## src/rtl/uart_pkg.sv

```systemverilog
// Shared constants and helpers for the UART baud/oversample tick generator.
package uart_pkg;

   localparam logic MODE_TX = 1'b0;
   localparam logic MODE_RX = 1'b1;
   localparam int   DIV_MIN = 2;

   function automatic int clog2(input int value);
      int result;
      result = 0;
      for (int i = 0; i < 31; i++) begin
         if ((1 << i) < value) result = i + 1;
      end
      return result;
   endfunction

endpackage

```

## src/rtl/uart_baud_gen_if.sv

```systemverilog
// Control/configuration and tick bundle between the UART and its baud generator.
interface uart_baud_gen_if
   import uart_pkg::*;
#(
   parameter int DIV_W  = 16,
   parameter int FRAC_W = 4,
   parameter int OVS    = 16
) ();

   logic                     enable;
   logic                     mode;
   logic [DIV_W-1:0]         cfg_div_int;
   logic [FRAC_W-1:0]        cfg_div_frac;
   logic                     cfg_load;
   logic                     ovs_tick;
   logic                     bit_tick;
   logic                     sample_tick;
   logic [clog2(OVS)-1:0]    phase;
   logic                     cfg_pending;

   modport master (
      output enable, mode, cfg_div_int, cfg_div_frac, cfg_load,
      input  ovs_tick, bit_tick, sample_tick, phase, cfg_pending
   );

   modport slave (
      input  enable, mode, cfg_div_int, cfg_div_frac, cfg_load,
      output ovs_tick, bit_tick, sample_tick, phase, cfg_pending
   );

endinterface

```

## src/rtl/uart_frac_div.sv

```systemverilog
// Fractional period counter: periods of D or D+1 clocks chosen by accumulator carry.
module uart_frac_div
   import uart_pkg::*;
#(
   parameter int DIV_W  = 16,
   parameter int FRAC_W = 4
) (
   input  logic              clk,
   input  logic              reset,
   input  logic              enable,
   input  logic [DIV_W-1:0]  div_int,
   input  logic [FRAC_W-1:0] div_frac,
   input  logic              acc_clr,
   output logic              tick_next,
   output logic              ovs_tick
);

   logic              running;
   logic [DIV_W:0]    cnt;
   logic [FRAC_W-1:0] acc;
   logic [DIV_W-1:0]  d_eff;
   logic [FRAC_W-1:0] acc_base;
   logic [FRAC_W:0]   acc_sum;
   logic [DIV_W:0]    period;

   assign d_eff     = (div_int < DIV_W'(DIV_MIN)) ? DIV_W'(DIV_MIN) : div_int;
   assign acc_base  = acc_clr ? '0 : acc;
   assign acc_sum   = {1'b0, acc_base} + {1'b0, div_frac};
   assign period    = {1'b0, d_eff} + (DIV_W+1)'(acc_sum[FRAC_W]);
   // tick_next flags the edge that ends the current period and starts the next
   assign tick_next = running && (cnt == (DIV_W+1)'(1));

   always_ff @(posedge clk) begin
      if (!reset || !enable) begin
         running  <= 1'b0;
         cnt      <= '0;
         acc      <= '0;
         ovs_tick <= 1'b0;
      end else if (!running || tick_next) begin
         running  <= 1'b1;
         cnt      <= period;
         acc      <= acc_sum[FRAC_W-1:0];
         ovs_tick <= tick_next;
      end else begin
         cnt      <= cnt - (DIV_W+1)'(1);
         ovs_tick <= 1'b0;
      end
   end

endmodule

```

## src/rtl/uart_baud_gen.sv

```systemverilog
// Baud/oversample tick generator with runtime fractional divisor and bit-aligned reload.
module uart_baud_gen
   import uart_pkg::*;
#(
   parameter int DIV_W        = 16,
   parameter int FRAC_W       = 4,
   parameter int OVS          = 16,
   parameter int DEF_DIV_INT  = 27,
   parameter int DEF_DIV_FRAC = 2
) (
   input logic            clk,
   input logic            reset,
   uart_baud_gen_if.slave bus
);

   localparam int PH_W = clog2(OVS);

   typedef enum logic {IDLE, RUN} state_t;

   state_t            state;
   logic              launch;
   logic [DIV_W-1:0]  act_int, shd_int, div_int_sel;
   logic [FRAC_W-1:0] act_frac, shd_frac, div_frac_sel;
   logic              pending;
   logic [PH_W-1:0]   phase_r;
   logic              bit_r, samp_r;
   logic              tick_next, ovs_tick;
   logic              wrap, apply_now;

   assign wrap         = tick_next && (phase_r == PH_W'(OVS-1));
   // A pending divisor must drive the very period that begins at the bit boundary
   assign apply_now    = (state == RUN) && bus.enable && wrap && pending;
   assign div_int_sel  = apply_now ? shd_int  : act_int;
   assign div_frac_sel = apply_now ? shd_frac : act_frac;

   uart_frac_div #(.DIV_W(DIV_W), .FRAC_W(FRAC_W)) u_frac_div (
      .clk       (clk),
      .reset     (reset),
      .enable    (bus.enable),
      .div_int   (div_int_sel),
      .div_frac  (div_frac_sel),
      .acc_clr   (apply_now),
      .tick_next (tick_next),
      .ovs_tick  (ovs_tick)
   );

   always_ff @(posedge clk) begin
      if (!reset) begin
         state    <= IDLE;
         launch   <= 1'b0;
         phase_r  <= '0;
         bit_r    <= 1'b0;
         samp_r   <= 1'b0;
         pending  <= 1'b0;
         act_int  <= DIV_W'(DEF_DIV_INT);
         act_frac <= FRAC_W'(DEF_DIV_FRAC);
      end else begin
         case (state)
            IDLE: begin
               phase_r <= '0;
               bit_r   <= 1'b0;
               samp_r  <= 1'b0;
               if (bus.cfg_load) begin
                  act_int  <= bus.cfg_div_int;
                  act_frac <= bus.cfg_div_frac;
               end
               if (bus.enable) begin
                  state  <= RUN;
                  launch <= (bus.mode == MODE_TX);
               end
            end
            RUN: begin
               if (!bus.enable) begin
                  state   <= IDLE;
                  launch  <= 1'b0;
                  phase_r <= '0;
                  bit_r   <= 1'b0;
                  samp_r  <= 1'b0;
                  pending <= 1'b0;
                  if (bus.cfg_load) begin
                     act_int  <= bus.cfg_div_int;
                     act_frac <= bus.cfg_div_frac;
                  end else if (pending) begin
                     act_int  <= shd_int;
                     act_frac <= shd_frac;
                  end
               end else begin
                  launch <= 1'b0;
                  bit_r  <= launch || wrap;
                  samp_r <= tick_next && (phase_r == PH_W'(OVS/2-1));
                  if (tick_next) phase_r <= phase_r + PH_W'(1);
                  if (apply_now) begin
                     act_int  <= shd_int;
                     act_frac <= shd_frac;
                     pending  <= 1'b0;
                  end
                  // A load on the applying edge lands in the shadow and stays pending
                  if (bus.cfg_load) begin
                     shd_int  <= bus.cfg_div_int;
                     shd_frac <= bus.cfg_div_frac;
                     pending  <= 1'b1;
                  end
               end
            end
            default: state <= IDLE;
         endcase
      end
   end

   assign bus.ovs_tick    = ovs_tick;
   assign bus.bit_tick    = bit_r;
   assign bus.sample_tick = samp_r;
   assign bus.phase       = phase_r;
   assign bus.cfg_pending = pending;

endmodule

```

## src/flat_wrapper.sv

```systemverilog
// flat-port wrapper written by rule: the top's interface ports become plain ports
module uart_baud_gen_flat import uart_pkg::*;
#(
   parameter int DIV_W        = 16,
   parameter int FRAC_W       = 4,
   parameter int OVS          = 16,
   parameter int DEF_DIV_INT  = 27,
   parameter int DEF_DIV_FRAC = 2
)
  (clk, reset, bus_enable, bus_mode, bus_cfg_div_int, bus_cfg_div_frac, bus_cfg_load, bus_ovs_tick, bus_bit_tick, bus_sample_tick, bus_phase, bus_cfg_pending);
  uart_baud_gen_if #(.DIV_W(DIV_W), .FRAC_W(FRAC_W), .OVS(OVS)) bus_i ();
  input logic clk;
  input logic reset;
  input wire logic [$bits(bus_i.enable)-1:0] bus_enable;
  input wire logic [$bits(bus_i.mode)-1:0] bus_mode;
  input wire logic [$bits(bus_i.cfg_div_int)-1:0] bus_cfg_div_int;
  input wire logic [$bits(bus_i.cfg_div_frac)-1:0] bus_cfg_div_frac;
  input wire logic [$bits(bus_i.cfg_load)-1:0] bus_cfg_load;
  output wire logic [$bits(bus_i.ovs_tick)-1:0] bus_ovs_tick;
  output wire logic [$bits(bus_i.bit_tick)-1:0] bus_bit_tick;
  output wire logic [$bits(bus_i.sample_tick)-1:0] bus_sample_tick;
  output wire logic [$bits(bus_i.phase)-1:0] bus_phase;
  output wire logic [$bits(bus_i.cfg_pending)-1:0] bus_cfg_pending;
  assign bus_i.enable = bus_enable;
  assign bus_i.mode = bus_mode;
  assign bus_i.cfg_div_int = bus_cfg_div_int;
  assign bus_i.cfg_div_frac = bus_cfg_div_frac;
  assign bus_i.cfg_load = bus_cfg_load;
  assign bus_ovs_tick = bus_i.ovs_tick;
  assign bus_bit_tick = bus_i.bit_tick;
  assign bus_sample_tick = bus_i.sample_tick;
  assign bus_phase = bus_i.phase;
  assign bus_cfg_pending = bus_i.cfg_pending;
  uart_baud_gen #(.DIV_W(DIV_W), .FRAC_W(FRAC_W), .OVS(OVS), .DEF_DIV_INT(DEF_DIV_INT), .DEF_DIV_FRAC(DEF_DIV_FRAC)) u_core (.clk(clk), .reset(reset), .bus(bus_i));
endmodule
```

## config.mk

```make
export PLATFORM = ihp-sg13g2
export DESIGN_NAME = uart_baud_gen_flat
export DESIGN_NICKNAME = d
export VERILOG_FILES = /design/src/rtl/uart_pkg.sv /design/src/rtl/uart_baud_gen_if.sv /design/src/rtl/uart_frac_div.sv /design/src/rtl/uart_baud_gen.sv /design/src/flat_wrapper.sv
export SDC_FILE = /design/constraint.sdc
export NUM_CORES = 1
export LEC_CHECK = 0
export ABC_AREA = 1
export BUFFER_PORTS_ARGS = -buffer_cell sg13g2_buf_1
export CORE_MARGIN = 20
export CORE_UTILIZATION = 45
export CTS_CLUSTER_SIZE = 8
export DETAILED_ROUTE_END_ITERATION = 6
export SYNTH_ARGS = -nofsm -noshare
export SYNTH_HDL_FRONTEND = slang
export SYNTH_SLANG_ARGS = --single-unit
export TNS_END_PERCENT = 100
```

## constraint.sdc

```tcl
create_clock -name clk -period 2.84 [get_ports clk]
set_input_delay 0.142 -clock clk [delete_from_list [all_inputs] [get_ports clk]]
set_output_delay 0.142 -clock clk [all_outputs]
set_load 0.02 [all_outputs]
```

==> results of run 1 <==
-- sequential cells by signal, summed over array words and instances (netlist names) --
name / cells
u_core.act_frac: 4
u_core.u_frac_div.running: 1
u_core.u_frac_div.acc: 4
u_core.state: 1
u_core.u_frac_div.ovs_tick: 1
u_core.shd_frac: 4
u_core.act_int: 16
u_core.bus.cfg_pending: 1
u_core.bus.bit_tick: 1
u_core.shd_int: 16
u_core.bus.phase: 4
u_core.launch: 1
u_core.bus.sample_tick: 1
u_core.u_frac_div.cnt: 17
-- metrics by stage --
| stage | hold slack (ps) | utilization | instance area, um2 | TNS [ps] |
|---|---|---|---|---|
| after floorplan | 213 | - | 8190 | 0 |
| after global routing | 57.5 | 0.589 | 9560 | -599 |
| after global placement | 281 | 0.526 | 8530 | 0 |
| final | 70.1 | 0.589 | 9560 | 0 |
| after detailed placement | 277 | 0.526 | 8530 | 0 |
| after CTS | 53.4 | 0.575 | 9320 | 0 |
-- worst max path at each step --
stage               slack, ps                       from                        end  depth (start not counted)
finish                    160  u_core.u_frac_div.cnt[14]  u_core.u_frac_div.cnt[13]                         28
global route             -130  u_core.u_frac_div.cnt[10]  u_core.u_frac_div.cnt[16]                         23
CTS                        60   u_core.u_frac_div.cnt[0]  u_core.u_frac_div.cnt[16]                         24
detailed placement         80   u_core.u_frac_div.cnt[0]  u_core.u_frac_div.cnt[15]                         25
global placement          150   u_core.u_frac_div.cnt[0]  u_core.u_frac_div.cnt[15]                         26
floorplan                 220        u_core.bus.phase[1]  u_core.u_frac_div.cnt[15]                         23
-- synthesized netlist by cell type, types with 6 or more instances --
| cell type | count |
|---|---|
| a21oi_1 | 66 |
| nand2_1 | 68 |
| nand2b_1 | 12 |
| nor2_1 | 62 |
| xnor2_1 | 11 |
| inv_2 | 6 |
| o21ai_1 | 65 |
| buf_1 | 21 |
| inv_1 | 63 |
| nor2_2 | 6 |
| nand3_1 | 20 |
| a221oi_1 | 20 |
| dfrbpq_1 | 72 |
| nor3_1 | 8 |
| nor2b_1 | 17 |
-- metal layers --
layer   track usage  part of all wire  vias to the layer above
Metal4            0             0.022                        0
Metal5            0                 0                        -
Metal1            -                 -                     2192
Metal2        0.170              0.53                     1714
Metal3        0.113              0.45                       62
-- report_power, final --
| group | internal (mW) | switching (mW) |
|---|---|---|
| clock network | 0.432 | 0.277 |
| registers | 1.50 | 0.0387 |
| logic | 0.122 | 0.184 |
-- critical path, delay by kind of cell, from the launching register on --
kind / cells / cell delay (ps)
compound gates: 2 / 170
buf+inv: 7 / 560
flops: 1 / 210
simple gates: 19 / 1610
-- kinds of logic after synthesis --
family | share of synthesized area
AND/OR/NAND/NOR | 0.231
AO/OA/AOI/OAI | 0.194
buffers and inverters | 0.0863
flip-flops | 0.460
XOR/XNOR | 0.0284
other | 0.000946
-- timing repair --
item / CTS / global route
endpoints found under the hold margin: 21 / 0
setup endpoints to repair: 0 / 7
hold buffers: 22 / 0
setup buffers: 0 / 21
resized for setup: 0 / 30
-- cell type report --
class                      instances  area (um2)
fill                             922        6660
sequential                        72        3550
multi-input combinational        380        3530
timing repair buffer             126        1140
tie                               72         523
clock buffer                      17         392
inverter                          69         386
clock inverter                     8        43.5
==> run metrics, run 1 <==
status finished with violations; failing checks max-fanout violations; Pwr Density 267 nW/um2; largest net degree at the start of global routing 17; critical path fanouts, max 6; area delta synth->final 24.6%; crit end category flip-flop; initial antenna violation count 0; Yosys warning total 1; clock skew ~3.5 ps; wire per inst 19.3 um; Routability Congestion around 0.5; Num CTS Buffers 17; Final nets 763; commonest non-fill, non-tap cells in the layout 98 x buf_1, 72 x tiehi, 71 x inv_1; Tapcells 0; PortBufs 32; DR iter-0 viols 150; commonest non-fill, non-tap cell in the layout buf_1; Metal4 WL 311 um; pre-CTS setup slack 76.6 ps; synthesis-stage register bit count 72; synthesized area 7670 um2; VDD IR max approximately 3300 uV; share of layout cells above drive strength 1 0.0927; pins over their fanout limit 1; number of inserted diodes 0; CTS root buf buf_4; Crit-path slowest cell dfrbpq_1; Metal3 WL about 6500 um; CTS tree built; total track usage 0.0692; Skew-Pair Late Insertion Delay 330 ps; placed insts around 680; final worst-path setup slack 160 ps; DR vias 3,968; slew margin rel. 0.813; DRT antenna net count 0; area of the core 16,200 um2; biggest area consumer among synthesized cells dfrbpq_1; hold_sp reset; final number of setup-violating endpoints 0; gr ovfl total 0; Pleak approximately 460 nW; clock sink total 72; Die Ht 171 um; DR pass1 iterations 4; wl on Metal2 7570 um; RSZ-0062 raised after global routing true; Via density 5.33; CP required between 3000 and 4000 ps; overall routed net length approximately 14,000 um; Residual DRC 0; transition time of the tightest slew-check pin 470 ps; Max Transition Viols Final 0; HP Class input pin to flip-flop; Yosys cell types 29; fin crit share 0.943; first-pass GRT wire length 23,200 um; Rows 33; ys flop type dfrbpq_1; num ports 33; die area 29,100 um2; Hold Path Depth 2; top cells by area, synth dfrbpq_1 46%, a21oi_1 7.8%, o21ai_1 7.7%; Final Hold Fails 0; total power 2.55 mW; minimum clock period between 2000 and 3000 ps; clk buf depth 2; register area share after synthesis 0.460; number of global-route vias before repair 4,010; H-tree level count 4; die span in x 171 um; Reg clk slew, reported paths roughly 30 ps; CP Class flip-flop to flip-flop; Max Clk Rate 373 MHz; hpwl dp 11,100 um; Yosys top cell area share 0.460; Hold Crit Endpoint u_core.act_frac[1]; Reg2Reg Launch Point u_core.u_frac_div.cnt[14]; Worst EP arrival about 2900 ps; Synth Instances 550; critical path launch point type flip-flop; initial core utilization 0.473; R2R setup slack 160 ps; max-cap viol count 0; reg2reg end u_core.u_frac_div.cnt[13]; Worst R2R Path Depth 28; Syn Area/Cell 14.0 um2; crit-path max cell delay 210 ps; Final Non-Filler Cells ~740
Note: power is estimated with default switching activity, not from simulation.
==> inputs of run 2 (changes only) <==
Settings changed: SYNTH_HIERARCHICAL from default to 1.
==> run metrics, run 2 <==
status finished with violations; failing checks max-fanout violations, negative setup slack; Num CTS Buffers 17; Final Hold Fails 0; biggest area consumer among synthesized cells dfrbpq_1; slew margin rel. 0.898; FILL cells 923; total track usage 0.0840; initial antenna violation count 0; clock skew 10.0 ps; ys flop type dfrbpq_1; register area 3530 um2; Max Clk Rate roughly 320 MHz; VDD IR max 2380 uV; pre-CTS setup slack -88.5 ps; DR iter-0 viols 309; commonest non-fill, non-tap cell in the layout buf_1; final worst-path setup slack -318 ps; crit end category flip-flop; fin crit share 1.11; Max Transition Viols Final 0; area delta synth->final 33.7%; CTS root buf buf_4; num ports 33; synthesis-stage register bit count between 70 and 80; pins over their fanout limit 1; Syn Area/Cell 13.5 um2; Routability Congestion a little under 0.5; Final nets 882; DRT antenna net count 0; Multi-input gate area between 3000 and 4000 um2; max-cap viol count 0; PortBufs 32; Synth Instances 579; Tapcells 0; minimum clock period 3160 ps; first-pass GRT wire length 28,200 um; Worst EP arrival 3360 ps; Rows 34; final number of setup-violating endpoints 11; commonest non-fill, non-tap cells in the layout 186 x buf_1, 97 x inv_1, 91 x o21ai_1; H-tree level count 4; top cells by area, synth dfrbpq_1 45%, o21ai_1 11%, nand2_1 8.6%; Via density 5.35; Finished Core Util 0.619; die span in x 172 um; share of layout cells above drive strength 1 0.0655; RSZ-0062 raised after global routing true; top cells by count, synth 92 x nand2_1, 91 x inv_1, 91 x o21ai_1, 72 x dfrbpq_1, 58 x nor2_1; critical path fanouts, max 8; wire per inst 19.5 um; clk buf depth 2; DR pass1 iterations 5; Yosys top cell area share 0.452; overall routed net length 17,000 um; transition time of the tightest slew-check pin 257 ps; Die Ht 172 um; CTS tree built; Largest register FFs 17; Skew-Pair Late Insertion Delay 350 ps; die area 29,500 um2; register area share after synthesis 0.452; number of global-route vias before repair 4,607; area post-placement ~8900 um2; area of the core between 15,000 and 20,000 um2; critical path launch point type flip-flop; gr ovfl total 0; most frequent cell after synthesis nand2_1; design area 10,400 um2; Residual DRC 0; clock sink total 72; DR vias 4,657; HP Class input pin to flip-flop; number of inserted diodes 0; Yosys cell types 29; synthesized area 7800 um2; largest net degree at the start of global routing 17; CP Class flip-flop to flip-flop; Reg clk slew, reported paths 30 ps; Pwr Density 252 nW/um2; Largest regs u_core/u_frac_div/cnt (17), u_core/act_int (16), u_core/shd_int (16); Pleak 453 nW; initial core utilization 0.463; CP required 3040 ps; Most flops, register u_core/u_frac_div/cnt; Yosys warning total 5; hpwl dp 11,900 um
[run 2: changes by cell type after synthesis, sizes merged, moves of 6 or more]
| cell | change |
|---|---|
| a21oi | -10 |
| o21ai | +26 |
| a221oi | -14 |
| nand4 | +6 |
| nor2b | -15 |
| nand2 | +22 |
| nor2 | -8 |
| inv | +24 |
[run 2: final cells by class]
class,instances,area share
sequential,72,0.339
multi-input combinational,388,0.338
timing repair buffer,213,0.176
inverter,93,0.0503
tie,72,0.0501
clock buffer,24,0.0425
clock inverter,8,0.00418
[run 2: kinds of logic (layout without fill, tap and decap cells)]
logic type / Yosys count / in the layout / synth area share
buffers and inverters: 117 / 338 / 0.104
xor gates and xnor gates: 19 / 19 / 0.0354
and+or+nand+nor: 215 / 215 / 0.223
other: 2 / 72 / 0.00186
DFF: 72 / 72 / 0.452
AOI/OAI and AO/OA: 154 / 154 / 0.184
[run 2: metrics by stage]
stage | instances | hold slack (ps) | setup TNS, ps | total power, mW
6_report | 870 | 38.7 | -2530 | 2.62
5_1_grt | 870 | 9.84 | -5250 | 2.74
4_1_cts | 884 | 17.1 | -2.53 | 2.63
3_5_place_dp | 732 | 285 | -256 | 1.81
3_3_place_gp | 732 | 290 | 0 | 1.80
2_1_floorplan | 649 | 221 | -1280 | 1.72
[run 2: where the power goes]
group          total [mW]  internal, mW  switching, mW
Sequential           1.53          1.49         0.0432
Clock               0.766         0.461          0.305
Combinational       0.323         0.133          0.189
Total                2.62          2.09          0.537
[run 2: path summary, 6_finish.rpt]
path / cells after the start / end / start / slack [ps]
setup reg to reg: 23 / u_core/u_frac_div/cnt[11] / u_core/u_frac_div/cnt[3] / -320
hold / removal: 3 / u_core/state / bus_enable / 40
setup / recovery: 23 / u_core/u_frac_div/cnt[11] / u_core/u_frac_div/cnt[3] / -320
hold reg to reg: 2 / u_core/launch / u_core/launch / 300
[run 2: worst max-delay path: stages (launching register included)]
cell and delay, ps:
dfrbpq_2 190, nor4_2 160, nand4_1 160, nor4_2 180
nand3_1 130, nor2_2 90, nand3_1 140, buf_8 130
nand2_2 30, o21ai_1 60, inv_1 60, nand3_1 130
o21ai_1 170, nand2_2 90, nand3_1 60, nand4_1 200
nor3_2 150, nand4_1 190, nor3_2 140, nand3_1 140
buf_2 120, buf_2 80, xnor2_1 100, a221oi_1 130
[run 2: repair_timing]
item | 4_1_cts | 5_1_grt
hold buffers | 21 | 0
gates resized for setup | 9 | 17
endpoints found under the setup margin | 6 | 17
pin swaps | 8 | 27
hold endpoints to repair | 21 | 0
setup buffers | 100 | 19
[run 2: metal layers]
| metal | vias to the layer above | GRT usage | routed length, um |
|---|---|---|---|
| Metal2 | 2049 | 0.228 | 8960 |
| Metal3 | 179 | 0.118 | 6890 |
| Metal5 | - | 0 | 0 |
| Metal1 | 2429 | - | - |
| Metal4 | 0 | 0.00439 | 1110 |
